--- src/rtl/snake_pkg.sv ---
// snake_pkg: shared encodings and helpers for the snake movement engine
package snake_pkg;
  typedef enum logic [1:0] {RUNNING = 2'b00, DIE = 2'b01, INITIAL = 2'b10} game_state_e;
  typedef enum logic [1:0] {UP = 2'd0, DOWN = 2'd1, LEFT = 2'd2, RIGHT = 2'd3} dir_e;
  localparam int GRID_W_DEF = 40;
  localparam int GRID_H_DEF = 30;
  // UP/DOWN and LEFT/RIGHT differ only in bit 0
  function automatic dir_e opposite(dir_e d);
    return dir_e'(d ^ 2'b01);
  endfunction
endpackage

--- src/rtl/snake_tick_gen.sv ---
// snake_tick_gen: movement tick divider, step strobe on terminal count
module snake_tick_gen #(
  parameter int MOVE_DIV = 25_000_000
) (
  input  logic clk,
  input  logic rst,
  input  logic clr,
  input  logic en,
  output logic step
);
  localparam int W = MOVE_DIV > 1 ? $clog2(MOVE_DIV) : 1;
  logic [W-1:0] cnt;
  assign step = en && cnt == W'(MOVE_DIV - 1);
  always_ff @(posedge clk) begin
    if (rst || clr) cnt <= '0;
    else if (en) cnt <= step ? '0 : cnt + W'(1);
  end
endmodule

--- src/rtl/snake_body_engine.sv ---
// snake_body_engine: snake movement, growth, collision flags and per-cell occupancy query
module snake_body_engine import snake_pkg::*; #(
  parameter int GRID_W    = GRID_W_DEF,
  parameter int GRID_H    = GRID_H_DEF,
  parameter int CW        = 6,
  parameter int MAX_LEN   = 32,
  parameter int START_LEN = 3,
  parameter int START_X   = 20,
  parameter int START_Y   = 15,
  parameter int MOVE_DIV  = 25_000_000
) (
  input  logic          clk,
  input  logic          rst,
  input  logic [1:0]    game_state,
  input  logic          up,
  input  logic          down,
  input  logic          left,
  input  logic          right,
  input  logic [CW-1:0] food_x,
  input  logic [CW-1:0] food_y,
  input  logic          food_valid,
  output logic          hit_boundary,
  output logic          hit_self,
  output logic          eat,
  output logic [5:0]    len,
  output logic [CW-1:0] head_x,
  output logic [CW-1:0] head_y,
  input  logic [CW-1:0] qry_x,
  input  logic [CW-1:0] qry_y,
  output logic          qry_head,
  output logic          qry_body
);
  localparam logic signed [CW:0] GW = (CW+1)'(GRID_W);
  localparam logic signed [CW:0] GH = (CW+1)'(GRID_H);
  logic [CW-1:0] seg_x [MAX_LEN];
  logic [CW-1:0] seg_y [MAX_LEN];
  dir_e dir, pend_dir, req;
  logic init, step, bnd, grow, self_hit;
  logic signed [CW:0] nx, ny;
  logic [MAX_LEN-1:0] self_v, body_v;
  assign init = game_state == INITIAL;
  assign head_x = seg_x[0];
  assign head_y = seg_y[0];
  snake_tick_gen #(.MOVE_DIV(MOVE_DIV)) u_tick (
    .clk(clk), .rst(rst), .clr(init), .en(game_state == RUNNING), .step(step)
  );
  assign req = up ? UP : down ? DOWN : left ? LEFT : RIGHT;
  // one extra sign bit so stepping off the 0 edge reads as negative instead of wrapping
  assign nx = $signed({1'b0, seg_x[0]}) + $signed(pend_dir == RIGHT ? (CW+1)'(1) : pend_dir == LEFT ? '1 : '0);
  assign ny = $signed({1'b0, seg_y[0]}) + $signed(pend_dir == DOWN ? (CW+1)'(1) : pend_dir == UP ? '1 : '0);
  assign bnd = nx[CW] || nx >= GW || ny[CW] || ny >= GH;
  assign grow = food_valid && nx[CW-1:0] == food_x && ny[CW-1:0] == food_y && !bnd;
  assign self_hit = |self_v;
  for (genvar k = 0; k < MAX_LEN; k++) begin : g_cmp
    // the tail only blocks the move when growth keeps it in place
    assign self_v[k] = seg_x[k] == nx[CW-1:0] && seg_y[k] == ny[CW-1:0] &&
                       (6'(k + 1) < len || (6'(k + 1) == len && grow));
    assign body_v[k] = k != 0 && 6'(k) < len && seg_x[k] == qry_x && seg_y[k] == qry_y;
  end
  always_ff @(posedge clk) begin
    if (rst || init) begin
      for (int i = 0; i < MAX_LEN; i++) begin
        seg_x[i] <= CW'(START_X - i);
        seg_y[i] <= CW'(START_Y);
      end
      len <= 6'(START_LEN);
      dir <= RIGHT;
      pend_dir <= RIGHT;
      hit_boundary <= 1'b0;
      hit_self <= 1'b0;
      eat <= 1'b0;
    end else begin
      eat <= 1'b0;
      if ((up || down || left || right) && req != opposite(dir)) pend_dir <= req;
      if (step) begin
        dir <= pend_dir;
        hit_boundary <= hit_boundary | bnd;
        hit_self <= hit_self | self_hit;
        if (!bnd && !self_hit) begin
          seg_x[0] <= nx[CW-1:0];
          seg_y[0] <= ny[CW-1:0];
          for (int i = 1; i < MAX_LEN; i++) begin
            seg_x[i] <= seg_x[i-1];
            seg_y[i] <= seg_y[i-1];
          end
          eat <= grow;
          if (grow && len < 6'(MAX_LEN)) len <= len + 6'd1;
        end
      end
    end
  end
  always_ff @(posedge clk) begin
    if (rst) begin
      qry_head <= 1'b0;
      qry_body <= 1'b0;
    end else begin
      qry_head <= seg_x[0] == qry_x && seg_y[0] == qry_y;
      qry_body <= |body_v;
    end
  end
endmodule

--- config.mk ---
export PLATFORM = asap7
export DESIGN_NAME = snake_body_engine
export DESIGN_NICKNAME = d
export VERILOG_FILES = /design/src/rtl/snake_pkg.sv /design/src/rtl/snake_tick_gen.sv /design/src/rtl/snake_body_engine.sv
export SDC_FILE = /design/constraint.sdc
export NUM_CORES = 1
export LEC_CHECK = 0
export BUFFER_PORTS_ARGS = -buffer_cell BUFx2_ASAP7_75t_R
export CORE_MARGIN = 1
export CORE_UTILIZATION = 25
export CORNER = BC
export CTS_BUF_LIST = BUFx8_ASAP7_75t_R BUFx16f_ASAP7_75t_R
export DETAILED_ROUTE_END_ITERATION = 12
export PLACE_DENSITY = 0.53
export SYNTH_ARGS = -nofsm -noshare
export SYNTH_HDL_FRONTEND = slang
export SYNTH_SLANG_ARGS = --single-unit
--- constraint.sdc ---
# times in ps, capacitances in fF
create_clock -name clk -period 795 [get_ports clk]
set_input_delay 0 -clock clk [delete_from_list [all_inputs] [get_ports clk]]
set_output_delay 0 -clock clk [all_outputs]
set_load 2 [all_outputs]
Word level (Yosys, flattened, before mapping)
Memory sizes are Yosys's and may differ from the RTL's. Cells that the tools add are included.

Add/subtract/negate cells: 4. $mul: 0. Div/mod/pow operators: 0. Magnitude comparators: 35. Eq/ne operators: 168. Shift operators: 0. Mux-type cells: 78. Bitwise logic cells: 69. Reductions and logical operators: 213.

Operator list (number): 6-bit == test (130); 6-bit two-way mux (64); 1-bit logical AND (166); 5-bit by 6-bit == test with 1-bit output, first input constant (16); 5-bit by 6-bit less-than comparator with 1-bit output, first input constant (16); 1-bit OR (66); 4-bit by 6-bit == test with 1-bit output, first input constant (8); 4-bit by 6-bit less-than comparator with 1-bit output, first input constant (8); 1-bit logical OR (39); 32-bit OR reduction (1); 31-bit OR reduction (1); 7-bit two-way mux (4); 25-bit by 1-bit adder with 25-bit output, second input constant (1); 25-bit == test, second input constant (1); 25-bit two-way mux (1); 3-bit by 6-bit == test with 1-bit output, first input constant (4); 3-bit by 6-bit less-than comparator with 1-bit output, first input constant (4); 7-bit adder (2); 2-bit by 6-bit == test with 1-bit output, first input constant (2); 2-bit by 6-bit less-than comparator with 1-bit output, first input constant (2); 7-bit by 6-bit >= comparator with 1-bit output, second input constant (1); 7-bit >= comparator, second input constant (1); 1-bit two-way mux (7); 6-bit by 1-bit adder with 6-bit output, second input constant (1); 14 further kinds (21).

Register bits after elaboration: 40. Latch bits: 0. Memory bits (writable): 384. Memory bits (read-only): 0. Output and inout bits: 23. Logic and storage cells: 578. Memories: 2.

Memory list: seg_x (words 32, width 6, rd ports 32, clocked after Yosys merged registers in 0, wr ports 32, line snake_body_engine.sv:35) `logic [CW-1:0] seg_x [MAX_LEN];`; seg_y (words 32, width 6, rd ports 32, clocked after Yosys merged registers in 0, wr ports 32, line snake_body_engine.sv:36) `logic [CW-1:0] seg_y [MAX_LEN];`.

Depth between registers and ports, before layout
Gate-level depths: netlist of run 1.

Depth in word-level cells: 21. Depth in mapped cells: 23. Mapped depth without buffers: 17.

By module
Synthesis of run 1 repeated with hierarchy kept, for this count alone.

Cells, all modules: 3712. Area total of the unflattened synthesis: 485.062 um^2.

Modules (own cells, without submodules): snake_body_engine (instances 1, cells each 3581, area each 466.910 um^2, sequential area each 116.348 um^2); snake_tick_gen (instances 1, cells each 131, area each 18.152 um^2, sequential area each 7.290 um^2).

Worst setup path before layout of run 1
OpenSTA, ideal clock, no wires.

Path kind: reg-to-reg. Start point: register pend_dir[0]. End point: memory seg_x[18][4], in the netlist seg_x[2][16]. Setup time: 15.2 ps. Data arrival time: 506.2 ps. Required time: 779.8 ps. Slack: 273.6 ps. Stages on the path, launching flop included: 23. Path buffers: 8. Cells stage by stage: DFFHQNx1 > BUFx6f > BUFx4f > AND2x2 > FAx1 > OR3x1 > OA211x2 > OR4x1 > BUFx3 > BUFx3 > AO211x2 > NAND2x2 > BUFx3 > OA22x2 > OAI22x1 > OR5x1 > OR5x1 > OR3x1 > BUFx6f > BUFx6f > BUFx4f > NAND2x1 > OA211x2.

RTL lines: from (decl) (line snake_body_engine.sv:37) `dir_e dir, pend_dir, req;`; from (signal assigned) (line snake_body_engine.sv:74) `if ((up || down || left || right) && req != opposite(dir)) pend_dir <= req;`; to (decl) (line snake_body_engine.sv:35).

==> results of run 1 <==
sequential cells by signal, summed over array words and instances, names as in the netlist:
signal / cells
dir: 2
u_tick.cnt: 25
eat: 1
seg_y: 192
len: 6
seg_x: 192
hit_self: 1
qry_head: 1
qry_body: 1
pend_dir: 2
hit_boundary: 1
per-layer routing:
layer | part of all wire (%) | track usage [%] | wire, um
M2 | 43 | 19.3 | 5590
M5 | 1.6 | 0.912 | 205
M4 | 7.1 | 1.29 | 927
M6 | 0.023 | 0 | 3
M3 | 48 | 15.8 | 6340
M7 | 0 | 0 | 0
kinds of logic (layout without fill, tap and decap cells):
group / Yosys count / after routing / share of synthesized area [%]
compound gates: 551 / 551 / 13.6
buf+inv: 625 / 557 / 8.75
simple gates: 1072 / 1072 / 22.6
flops: 424 / 424 / 27.9
xor+xnor: 748 / 748 / 27.1
fa+ha+maj: 2 / 2 / 0.0921
critical path: cells and delay by family (launching register included):
| kind | cells | cell delay, ps |
|---|---|---|
| XOR/XNOR | 1 | 34 |
| adder cells (fa/ha/maj) | 1 | 55 |
| flip-flops | 1 | 72 |
| AND/OR/NAND/NOR | 8 | 231 |
| buffers and inverters | 4 | 119 |
| AO/OA/AOI/OAI | 4 | 89 |
worst paths after layout:
| kind | end | slack [ps] | depth (start not counted) |
|---|---|---|---|
| worst max-delay path | seg_x[3][25] | 92 | 18 |
| worst min-delay path | qry_body | 13 | 8 |
| worst max register to register | seg_x[3][25] | 92 | 18 |
| worst min register to register | hit_self | 46 | 2 |
cell type report:
cell class | instances | share of cell area, %
multi-input combinational | 2373 | 61.6
timing repair buffer | 150 | 2.81
clock buffer | 36 | 2.22
sequential | 424 | 27.2
clock inverter | 10 | 0.215
tap | 388 | 2.48
inverter | 361 | 3.48
metrics by stage:
stage / hold slack (ps) / utilization [%] / std cells / cell area [um2] / total power [uW]
floorplan: -5.27 / - / 3422 / 443 / 1070
global placement: 22.9 / 25.1 / 3658 / 441 / 1120
detailed placement: 22.9 / 25.1 / 3659 / 442 / 1120
CTS: 5.41 / 25.9 / 3742 / 455 / 1780
global route: 8.95 / 25.9 / 3742 / 455 / 1810
finish: 13.3 / 25.9 / 3742 / 455 / 1780
placed cells by master, fill, tap and decap left out, types with 5 or more instances in the layout:
cell,Yosys,layout
XNOR2x2,690,690
DFFHQNx1,424,424
INVx1,359,360
NAND2x1,358,358
AO21x1,188,187
OA211x2,186,186
OR2x2,161,161
OR4x1,124,124
AND3x1,99,99
AND2x2,96,96
BUFx2,177,92
AOI21x1,82,82
OR5x1,60,60
XOR2x2,56,56
AND4x1,53,53
OR3x1,52,51
BUFx3,40,42
AND5x1,34,34
OA21x2,34,34
BUFx16f,0,26
NOR2x1,19,19
BUFx6f,31,15
OAI21x1,12,12
BUFx8,0,10
OA33x2,9,9
AO22x1,9,9
AOI211x1,8,8
NAND3x1,7,7
OAI22x1,7,7
AO32x1,6,6
INVx2,1,5
synth_stat cells, types with 2 or more instances:
library cell	n	area, um2
XNOR2x2	690	111
DFFHQNx1	424	124
INVx1	359	15.7
NAND2x1	358	31.3
AO21x1	188	16.4
OA211x2	186	21.7
BUFx2	177	12.9
OR2x2	161	14.1
OR4x1	124	12.7
AND3x1	99	8.66
AND2x2	96	8.40
AOI21x1	82	9.56
OR5x1	60	7.00
XOR2x2	56	8.98
AND4x1	53	5.41
OR3x1	52	4.55
BUFx3	40	3.50
AND5x1	34	3.97
OA21x2	34	3.47
BUFx6f	31	4.52
NOR2x1	19	1.66
BUFx4f	15	1.75
OAI21x1	12	1.40
AO22x1	9	1.18
OA33x2	9	1.31
AOI211x1	8	1.40
NAND3x1	7	1.12
OAI22x1	7	1.02
AO32x1	6	0.700
AO211x2	4	0.933
NOR3x1	4	0.642
AO221x1	3	0.437
AND2x4	2	0.292
FAx1	2	0.408
NAND2x2	2	0.292
XNOR2x1	2	0.350
report_power, final:
group | total [uW] | switching [uW] | internal (uW)
Clock | 682 | 318 | 364
Sequential | 804 | 1.88 | 802
Combinational | 293 | 134 | 158
Total | 1780 | 455 | 1320
timing repair:
| item | in CTS | in global routing |
|---|---|---|
| endpoints found under the hold margin | 23 | 0 |
| hold buffers | 37 | 0 |
| endpoints found under the setup margin | 0 | 0 |
==> results.py, run 1 <==
metrics = {
    "power_and_ir_drop": {
        "ir_worst_vdd_v": 0.00208,
        "p_leak_uw": 0.342,
        "p_per_area_nw_per_um2": 3910,
    },
    "route": {
        "wl_per_cell_um": 3.49,
        "drt-initial-drc-count": 646,
        "drc": 0,
        "dr.pass1.iters": 4,
        "wl_mm": 13.1,
        "ant_nets": 0,
        "viasPerCell": 8.24,
        "vias": 30800,
    },
    "grt": {
        "grt_pass1_wl_mm": 18.1,
        "grt_pass1_vias": 26200,
        "grt_usage_pct": 7.72,
        "globalRouteOverflowTotal": 0,
        "grt_max_degree": 110,
    },
    "sta": {
        "worst_pin_slew_ps": 358,
        "min_period_ps": 703,
        "fmax_mhz": 1420,
        "max_slew_margin_pct": -12.0,
        "finalCritPeriodShare_pct": 88.5,
        "setup_viol": 0,
        "rsz0062_at_grt": "no",
        "fin_skew_ps": 12.1,
        "fin_setup_tns_ps": 0,
        "slew_viol_final": 45,
        "setup_ws_ps": 91.6,
        "final_hold_viol_count": 0,
    },
    "min_path": {
        "min_from": "rst",
        "hold_class": "input port to flop",
    },
    "finish": {
        "nFillCells": 7575,
        "antenna_cells": 0,
        "register_area_um2": 124,
        "syn_to_final_growth_pct": 2.77,
        "multiInputGateArea_um2": 281,
        "layout-drive-gt1-share_pct": 43.0,
        "fin_nets": 3371,
    },
    "clock_tree": {
        "htree_levels": 1,
        "clock-sinks": 424,
        "cts_max_path_buffers": 3,
        "cts_tree": "built",
        "clkTransAtPathRegs_ps": 15,
        "numCtsBuffers": 26,
        "cts_root_buffer": "BUFx8",
        "cts_setup_buffers": 0,
        "cts_resized": 0,
        "clk_latency_ps": 82,
    },
    "placement": {
        "dp_hpwl_mm": 8.80,
        "pre_cts_slack_ps": 137,
        "place_congestion": 0.601,
        "port_buffers": 55,
    },
    "floorplanning": {
        "pin_count": 56,
        "dieArea_um2": 1940,
        "die_h_um": 44.1,
        "rows": 155,
        "core_um2": 1760,
        "start_util_pct": 25.2,
        "dieWidth_um": 44.1,
    },
    "synthesis": {
        "netlist_area_um2": 443,
        "synth_cells": 3422,
        "ys_seq_area_share_pct": 27.9,
        "synthArstFlopShare_pct": 0,
        "yosysWarnings": 1,
        "synth_seq_cells": 424,
        "syn_nets": 3457,
        "syn-mean-instance-area_um2": 0.129,
        "ys.flop_type": "DFFHQNx1",
        "synth.distinct_cells": 43,
    },
    "critical_path": {
        "start_kind": "flop",
        "startpoint": "seg_y[0][0]",
        "endpoint_kind": "flop",
        "required_ps": 861,
        "path_max_fanout": 96,
        "reg2reg_from": "seg_y[0][0]",
        "worst_path_largest_cell_delay_ps": 72,
        "critPathKind": "flop to flop",
        "slowest_stage": "DFFHQNx1",
        "path_cells": "INVx1 -> AND2x2 -> INVx1 -> FAx1 -> BUFx3 -> XOR2x2 -> OA211x2 -> OA21x2 -> AND4x1 -> AND4x1 -> AND5x1 -> OA21x2 -> OR5x1 -> OR5x1 -> OR3x4 -> BUFx6f -> NAND2x1 -> OA211x2",
        "arrival_ps": 769,
    },
    "status": {
        "violations": "max-slew violations",
        "outcome": "finished with violations",
    },
    "run": {
        "cap_violations": 0,
    },
}
No activity file was read; power rests on OpenSTA's default activity.
==> run 2, diff against run 1 <==
CORE_UTILIZATION = 33   (was 25)
PLACE_DENSITY = 0.62   (was 0.53)
==> run 2 against run 1 <==
The flow still finishes with violations (max-slew violations). First-iteration DRC count increased by 19%. Final area decreased by 0.50%. Clock power down 7.0%. Fmax down 4.9%. Final cell count is 1.5% lower. Utilization increased by 8.1 points. Wire length decreased by 6.9%. Register-to-register slack worse by 36 ps. Hold slack worse by 4.4 ps. Die area down 23%. Worst setup slack lost 36 ps.
==> results.py, run 2 (synthesized netlist as in run 1, its figures left out) <==
metrics = {
    "floorplanning": {
        "core_um2": 1330,
        "rows": 135,
        "start_util_pct": 33.2,
        "pin_count": 56,
        "dieWidth_um": 38.6,
        "dieArea_um2": 1490,
        "die_h_um": 38.6,
    },
    "sta": {
        "fin_setup_tns_ps": 0,
        "setup_viol": 0,
        "max_slew_margin_pct": -1.97,
        "slew_viol_final": 23,
        "finalCritPeriodShare_pct": 93.0,
        "fmax_mhz": 1350,
        "min_period_ps": 739,
        "final_hold_viol_count": 0,
        "fin_hold_ws_ps": 8.88,
        "worst_pin_slew_ps": 326,
        "setup_ws_ps": 55.6,
        "rsz0062_at_grt": "no",
        "fin_skew_ps": 13.2,
    },
    "critical_path": {
        "cpLargestDelayFamily": "simple AND/OR/NAND/NOR gates",
        "path_cells": "BUFx3 -> INVx2 -> AND2x2 -> FAx1 -> BUFx3 -> XNOR2x2 -> OA211x2 -> AND3x1 -> INVx1 -> OR5x1 -> OR5x1 -> AOI21x1 -> OR5x1 -> OR5x1 -> OR3x4 -> BUFx24 -> NAND2x1 -> OA211x2",
        "crit_buf_inv": 5,
        "critPathKind": "flop to flop",
        "required_ps": 858,
        "rrSetupSlack_ps": 56,
        "arrival_ps": 802,
        "worst_path_largest_cell_delay_ps": 122,
        "path_max_fanout": 110,
        "start_kind": "flop",
        "cp_common_cell": "OR5x1",
        "slowest_stage": "FAx1",
        "endpoint_kind": "flop",
    },
    "clock_tree": {
        "cts_root_buffer": "BUFx8",
        "clk_latency_ps": 81,
        "cts_resized": 0,
        "numCtsBuffers": 25,
        "htree_levels": 1,
        "clock-sinks": 424,
        "cts_tree": "built",
        "cts_max_path_buffers": 3,
        "clkTransAtPathRegs_ps": 14,
    },
    "placement": {
        "pre_cts_slack_ps": 142,
        "port_buffers": 55,
        "place_congestion": 0.614,
        "dp_hpwl_mm": 7.99,
        "place_area_um2": 441,
    },
    "power_and_ir_drop": {
        "power_uw": 1730,
        "p_per_area_nw_per_um2": 3810,
        "ir_worst_vdd_v": 0.00200,
        "p_leak_uw": 0.342,
    },
    "route": {
        "drt-initial-drc-count": 768,
        "viasPerCell": 8.37,
        "wl_per_cell_um": 3.30,
        "vias": 30900,
        "drc": 0,
        "dr.pass1.iters": 4,
        "ant_nets": 0,
        "wl_mm": 12.2,
    },
    "finish": {
        "layout-drive-gt1-share_pct": 42.8,
        "fin_nets": 3365,
        "antenna_cells": 0,
        "nFillCells": 6083,
        "syn_to_final_growth_pct": 2.26,
        "mostFrequentLayoutCell": "XNOR2x2",
        "design_area_um2": 453,
        "mostFrequentLayoutCells": "690 x XNOR2x2, 424 x DFFHQNx1, 363 x INVx1",
        "reg_top3": "seg_x: 192 flops, seg_y: 192 flops, u_tick.cnt: 25 flops",
    },
    "run": {
        "cap_violations": 0,
    },
    "status": {
        "outcome": "finished with violations",
        "violations": "max-slew violations",
    },
    "grt": {
        "grt_pass1_wl_mm": 17.0,
        "grt_max_degree": 129,
        "globalRouteOverflowTotal": 0,
        "grt_pass1_vias": 25900,
        "grt_usage_pct": 9.41,
    },
    "min_path": {
        "hold_class": "input port to flop",
    },
}
run 2: changes by cell type in the layout (fill, tap and decap cells not counted), moves of 2 or more:
cell     change
BUFx6f       -5
BUFx8        -5
BUFx2        -4
BUFx24       +3
INVx1        +3
BUFx16f      -2
BUFx3        +2
INVx3        +2
INVx5        +2
run 2: final cells by class:
class                   count  area [um2]  area share [%]
repair buffers            145        13.0            2.88
clock inverters            16        1.43           0.315
inverters                 361        15.8            3.49
clock buffers              29        8.57            1.89
flip-flops and latches    424         124            27.3
well taps                 338        9.86            2.18
multi-input cells        2373         281            62.0
run 2: layer usage:
metal | up-vias | GRT usage, % | wire length (um)
M7 | - | 0 | 0
M6 | 0 | 0 | 0
M5 | 2 | 1.04 | 200
M4 | 170 | 1.92 | 1180
M3 | 1895 | 19.1 | 5840
M2 | 17700 | 23.5 | 4940
M1 | 11100 | - | -
run 2: worst register-to-register path, stage delays in order, from the launching register on:
cell	delay [ps]
DFFHQNx1	45
BUFx3	30
INVx2	11
AND2x2	21
FAx1	123
BUFx3	56
XNOR2x2	33
OA211x2	26
AND3x1	14
INVx1	6
OR5x1	14
OR5x1	26
AOI21x1	12
OR5x1	32
OR5x1	36
OR3x4	57
BUFx24	37
NAND2x1	126
OA211x2	25
run 2: what timing repair did:
item | CTS | global route
setup buffers | 0 | 0
hold buffers | 33 | 0
hold endpoints to repair | 31 | 0
run 2: worst paths after layout:
path                                      from        endpoint  cells past startpoint
worst max-delay path               pend_dir[1]     seg_x[3][8]                     18
worst min-delay path                        up     pend_dir[1]                      8
worst max register to register     pend_dir[1]     seg_x[3][8]                     18
worst min register to register  u_tick.cnt[20]  u_tick.cnt[20]                      2
run 2: where the power goes:
part           internal (uW)  switching (uW)  total, uW
Sequential               801           0.452        802
Clock                    317             317        634
Combinational            160             132        293
run 2: metrics by stage:
| stage | util [%] | std cells |
|---|---|---|
| after floorplan | - | 3422 |
| after CTS | 34.0 | 3686 |
| after global routing | 34.0 | 3686 |
| after global placement | 33.0 | 3608 |
| final | 34.0 | 3686 |
| after detailed placement | 33.0 | 3608 |
==> run 3, diff against run 2 <==
RECOVER_POWER = 50   (was unset)
==> run 3 against run 2 <==
The run still ends with max-slew violations unresolved. Clock skew decreased by 1.4 ps. Wire length shrank 0.21%. Critical path type unchanged. Die area is the same. Non-clock buffer count unchanged. Power about the same. Clock-buffer cell count is the same. Worst setup slack got worse by 8.4 ps. Final area barely moved. Combinational power about the same. Fmax is 1.1% lower.
==> results.py, run 3 (synthesized netlist as in run 1, its figures left out) <==
metrics = {
    "critical_path": {
        "start_kind": "flop",
        "endpoint_kind": "flop",
        "required_ps": 859,
        "arrival_ps": 812,
        "path_max_fanout": 110,
        "worst_path_largest_cell_delay_ps": 121,
        "cp_common_cell": "OR5x1",
        "critPathKind": "flop to flop",
        "slowest_stage": "FAx1",
        "path_cells": "BUFx2 -> INVx1 -> AND2x2 -> FAx1 -> BUFx2 -> XNOR2x2 -> OA211x2 -> AND3x1 -> INVx1 -> OR5x1 -> OR5x1 -> AOI21x1 -> OR5x1 -> OR5x1 -> OR3x4 -> BUFx24 -> NAND2x1 -> OA211x2",
    },
    "power_and_ir_drop": {
        "ir_worst_vdd_v": 0.00200,
        "power.share.sequential_pct": 46.4,
        "p_per_area_nw_per_um2": 3820,
        "p_clk_share_pct": 36.7,
        "internal-power_uw": 1280,
        "switching_power_uw": 450,
        "p_sw_share_pct": 26.0,
        "power_frac_comb_pct": 16.9,
        "p_leak_uw": 0.342,
    },
    "route": {
        "drc": 0,
        "drt-initial-drc-count": 825,
        "wl_per_cell_um": 3.29,
        "viasPerCell": 8.33,
        "dr.pass1.iters": 4,
        "ant_nets": 0,
        "vias": 30700,
        "wl_mm": 12.1,
    },
    "clock_tree": {
        "numCtsBuffers": 25,
        "clk_latency_ps": 79,
        "cts_root_buffer": "BUFx8",
        "cts_resized": 0,
        "clock-sinks": 424,
        "clkTransAtPathRegs_ps": 14,
        "cts_tree": "built",
        "htree_levels": 1,
        "cts_max_path_buffers": 3,
    },
    "finish": {
        "layout-drive-gt1-share_pct": 42.8,
        "fin_nets": 3365,
        "reg_top3": "seg_x: 192 flops, seg_y: 192 flops, u_tick.cnt: 25 flops",
        "mostFrequentLayoutCells": "690 x XNOR2x2, 424 x DFFHQNx1, 364 x INVx1",
        "syn_to_final_growth_pct": 2.22,
        "mostFrequentLayoutCell": "XNOR2x2",
        "antenna_cells": 0,
    },
    "sta": {
        "fin_setup_tns_ps": 0,
        "slew_viol_final": 41,
        "worst_pin_slew_ps": 334,
        "final_hold_viol_count": 0,
        "fin_hold_ws_ps": 8.50,
        "fin_skew_ps": 11.7,
        "rsz0062_at_grt": "no",
        "fmax_mhz": 1340,
        "max_slew_margin_pct": -4.31,
        "finalCritPeriodShare_pct": 94.1,
        "min_period_ps": 748,
        "setup_viol": 0,
    },
    "floorplanning": {
        "dieWidth_um": 38.6,
        "die_h_um": 38.6,
        "start_util_pct": 33.2,
        "rows": 135,
        "pin_count": 56,
        "dieArea_um2": 1490,
        "core_um2": 1330,
    },
    "grt": {
        "globalRouteOverflowTotal": 0,
        "grt_pass1_vias": 25900,
        "grt_pass1_wl_mm": 17.0,
        "grt_usage_pct": 9.41,
        "grt_max_degree": 129,
    },
    "min_path": {
        "hold_class": "input port to flop",
    },
    "placement": {
        "place_congestion": 0.614,
        "dp_hpwl_mm": 7.99,
        "port_buffers": 55,
    },
    "run": {
        "cap_violations": 0,
    },
    "status": {
        "violations": "max-slew violations",
        "outcome": "finished with violations",
    },
}
-- run 3: layer usage --
metal | vias to the layer above | track usage, % | routed length, um
M3 | 1877 | 19.1 | 5820
M7 | - | 0 | 0
M1 | 11100 | - | -
M4 | 145 | 1.92 | 1200
M2 | 17600 | 23.5 | 4900
M5 | 4 | 1.04 | 199
M6 | 0 | 0 | 2
-- run 3: power by group through the flow --
stage                     Clock (uW)  Combinational (uW)  Sequential [uW]
final                            634                 292              802
after global routing             658                 299              801
after CTS                        636                 289              803
after detailed placement           0                 285              831
after global placement             0                 284              831
after floorplan                    0                 244              831
-- run 3: path summary, 6_finish.rpt --
| kind | to | depth (start not counted) | from | slack [ps] |
|---|---|---|---|---|
| worst max-delay path | seg_x[3][8] | 18 | pend_dir[1] | 47 |
| worst min-delay path | pend_dir[1] | 8 | up | 9 |
| worst max register to register | seg_x[3][8] | 18 | pend_dir[1] | 47 |
| worst min register to register | u_tick.cnt[20] | 2 | u_tick.cnt[20] | 46 |
-- run 3: layout make-up --
type / count / area, um2
Sequential cell: 424 / 124
Timing Repair Buffer: 145 / 12.9
Inverter: 361 / 15.8
Clock buffer: 29 / 8.57
Tap cell: 338 / 9.86
Multi-Input combinational cell: 2373 / 281
Fill cell: 6085 / 882
Clock inverter: 16 / 1.43
-- run 3: through the flow --
| step | util (%) | instance area, um2 | instances | setup WS [ps] | total power (uW) |
|---|---|---|---|---|---|
| 6_report | 33.9 | 453 | 3686 | 47.2 | 1730 |
| 5_1_grt | 33.9 | 453 | 3686 | 70.0 | 1760 |
| 4_1_cts | 34.0 | 453 | 3686 | 139 | 1730 |
| 3_5_place_dp | 33.0 | 441 | 3608 | 142 | 1120 |
| 3_3_place_gp | 33.0 | 441 | 3608 | 151 | 1120 |
| 2_1_floorplan | - | 443 | 3422 | 274 | 1070 |
-- run 3: what timing repair did --
action	CTS	global route
hold buffers	33	0
setup buffers	0	0
hold endpoints to repair	31	0
-- run 3: worst max-delay path: cells and delay by family, from the launching register on --
kind                     cells  cell delay [ps]
XOR/XNOR                     1               29
adder cells (fa/ha/maj)      1              121
buffers and inverters        5              156
AO/OA/AOI/OAI                3               61
AND/OR/NAND/NOR              8              232
flip-flops                   1               45
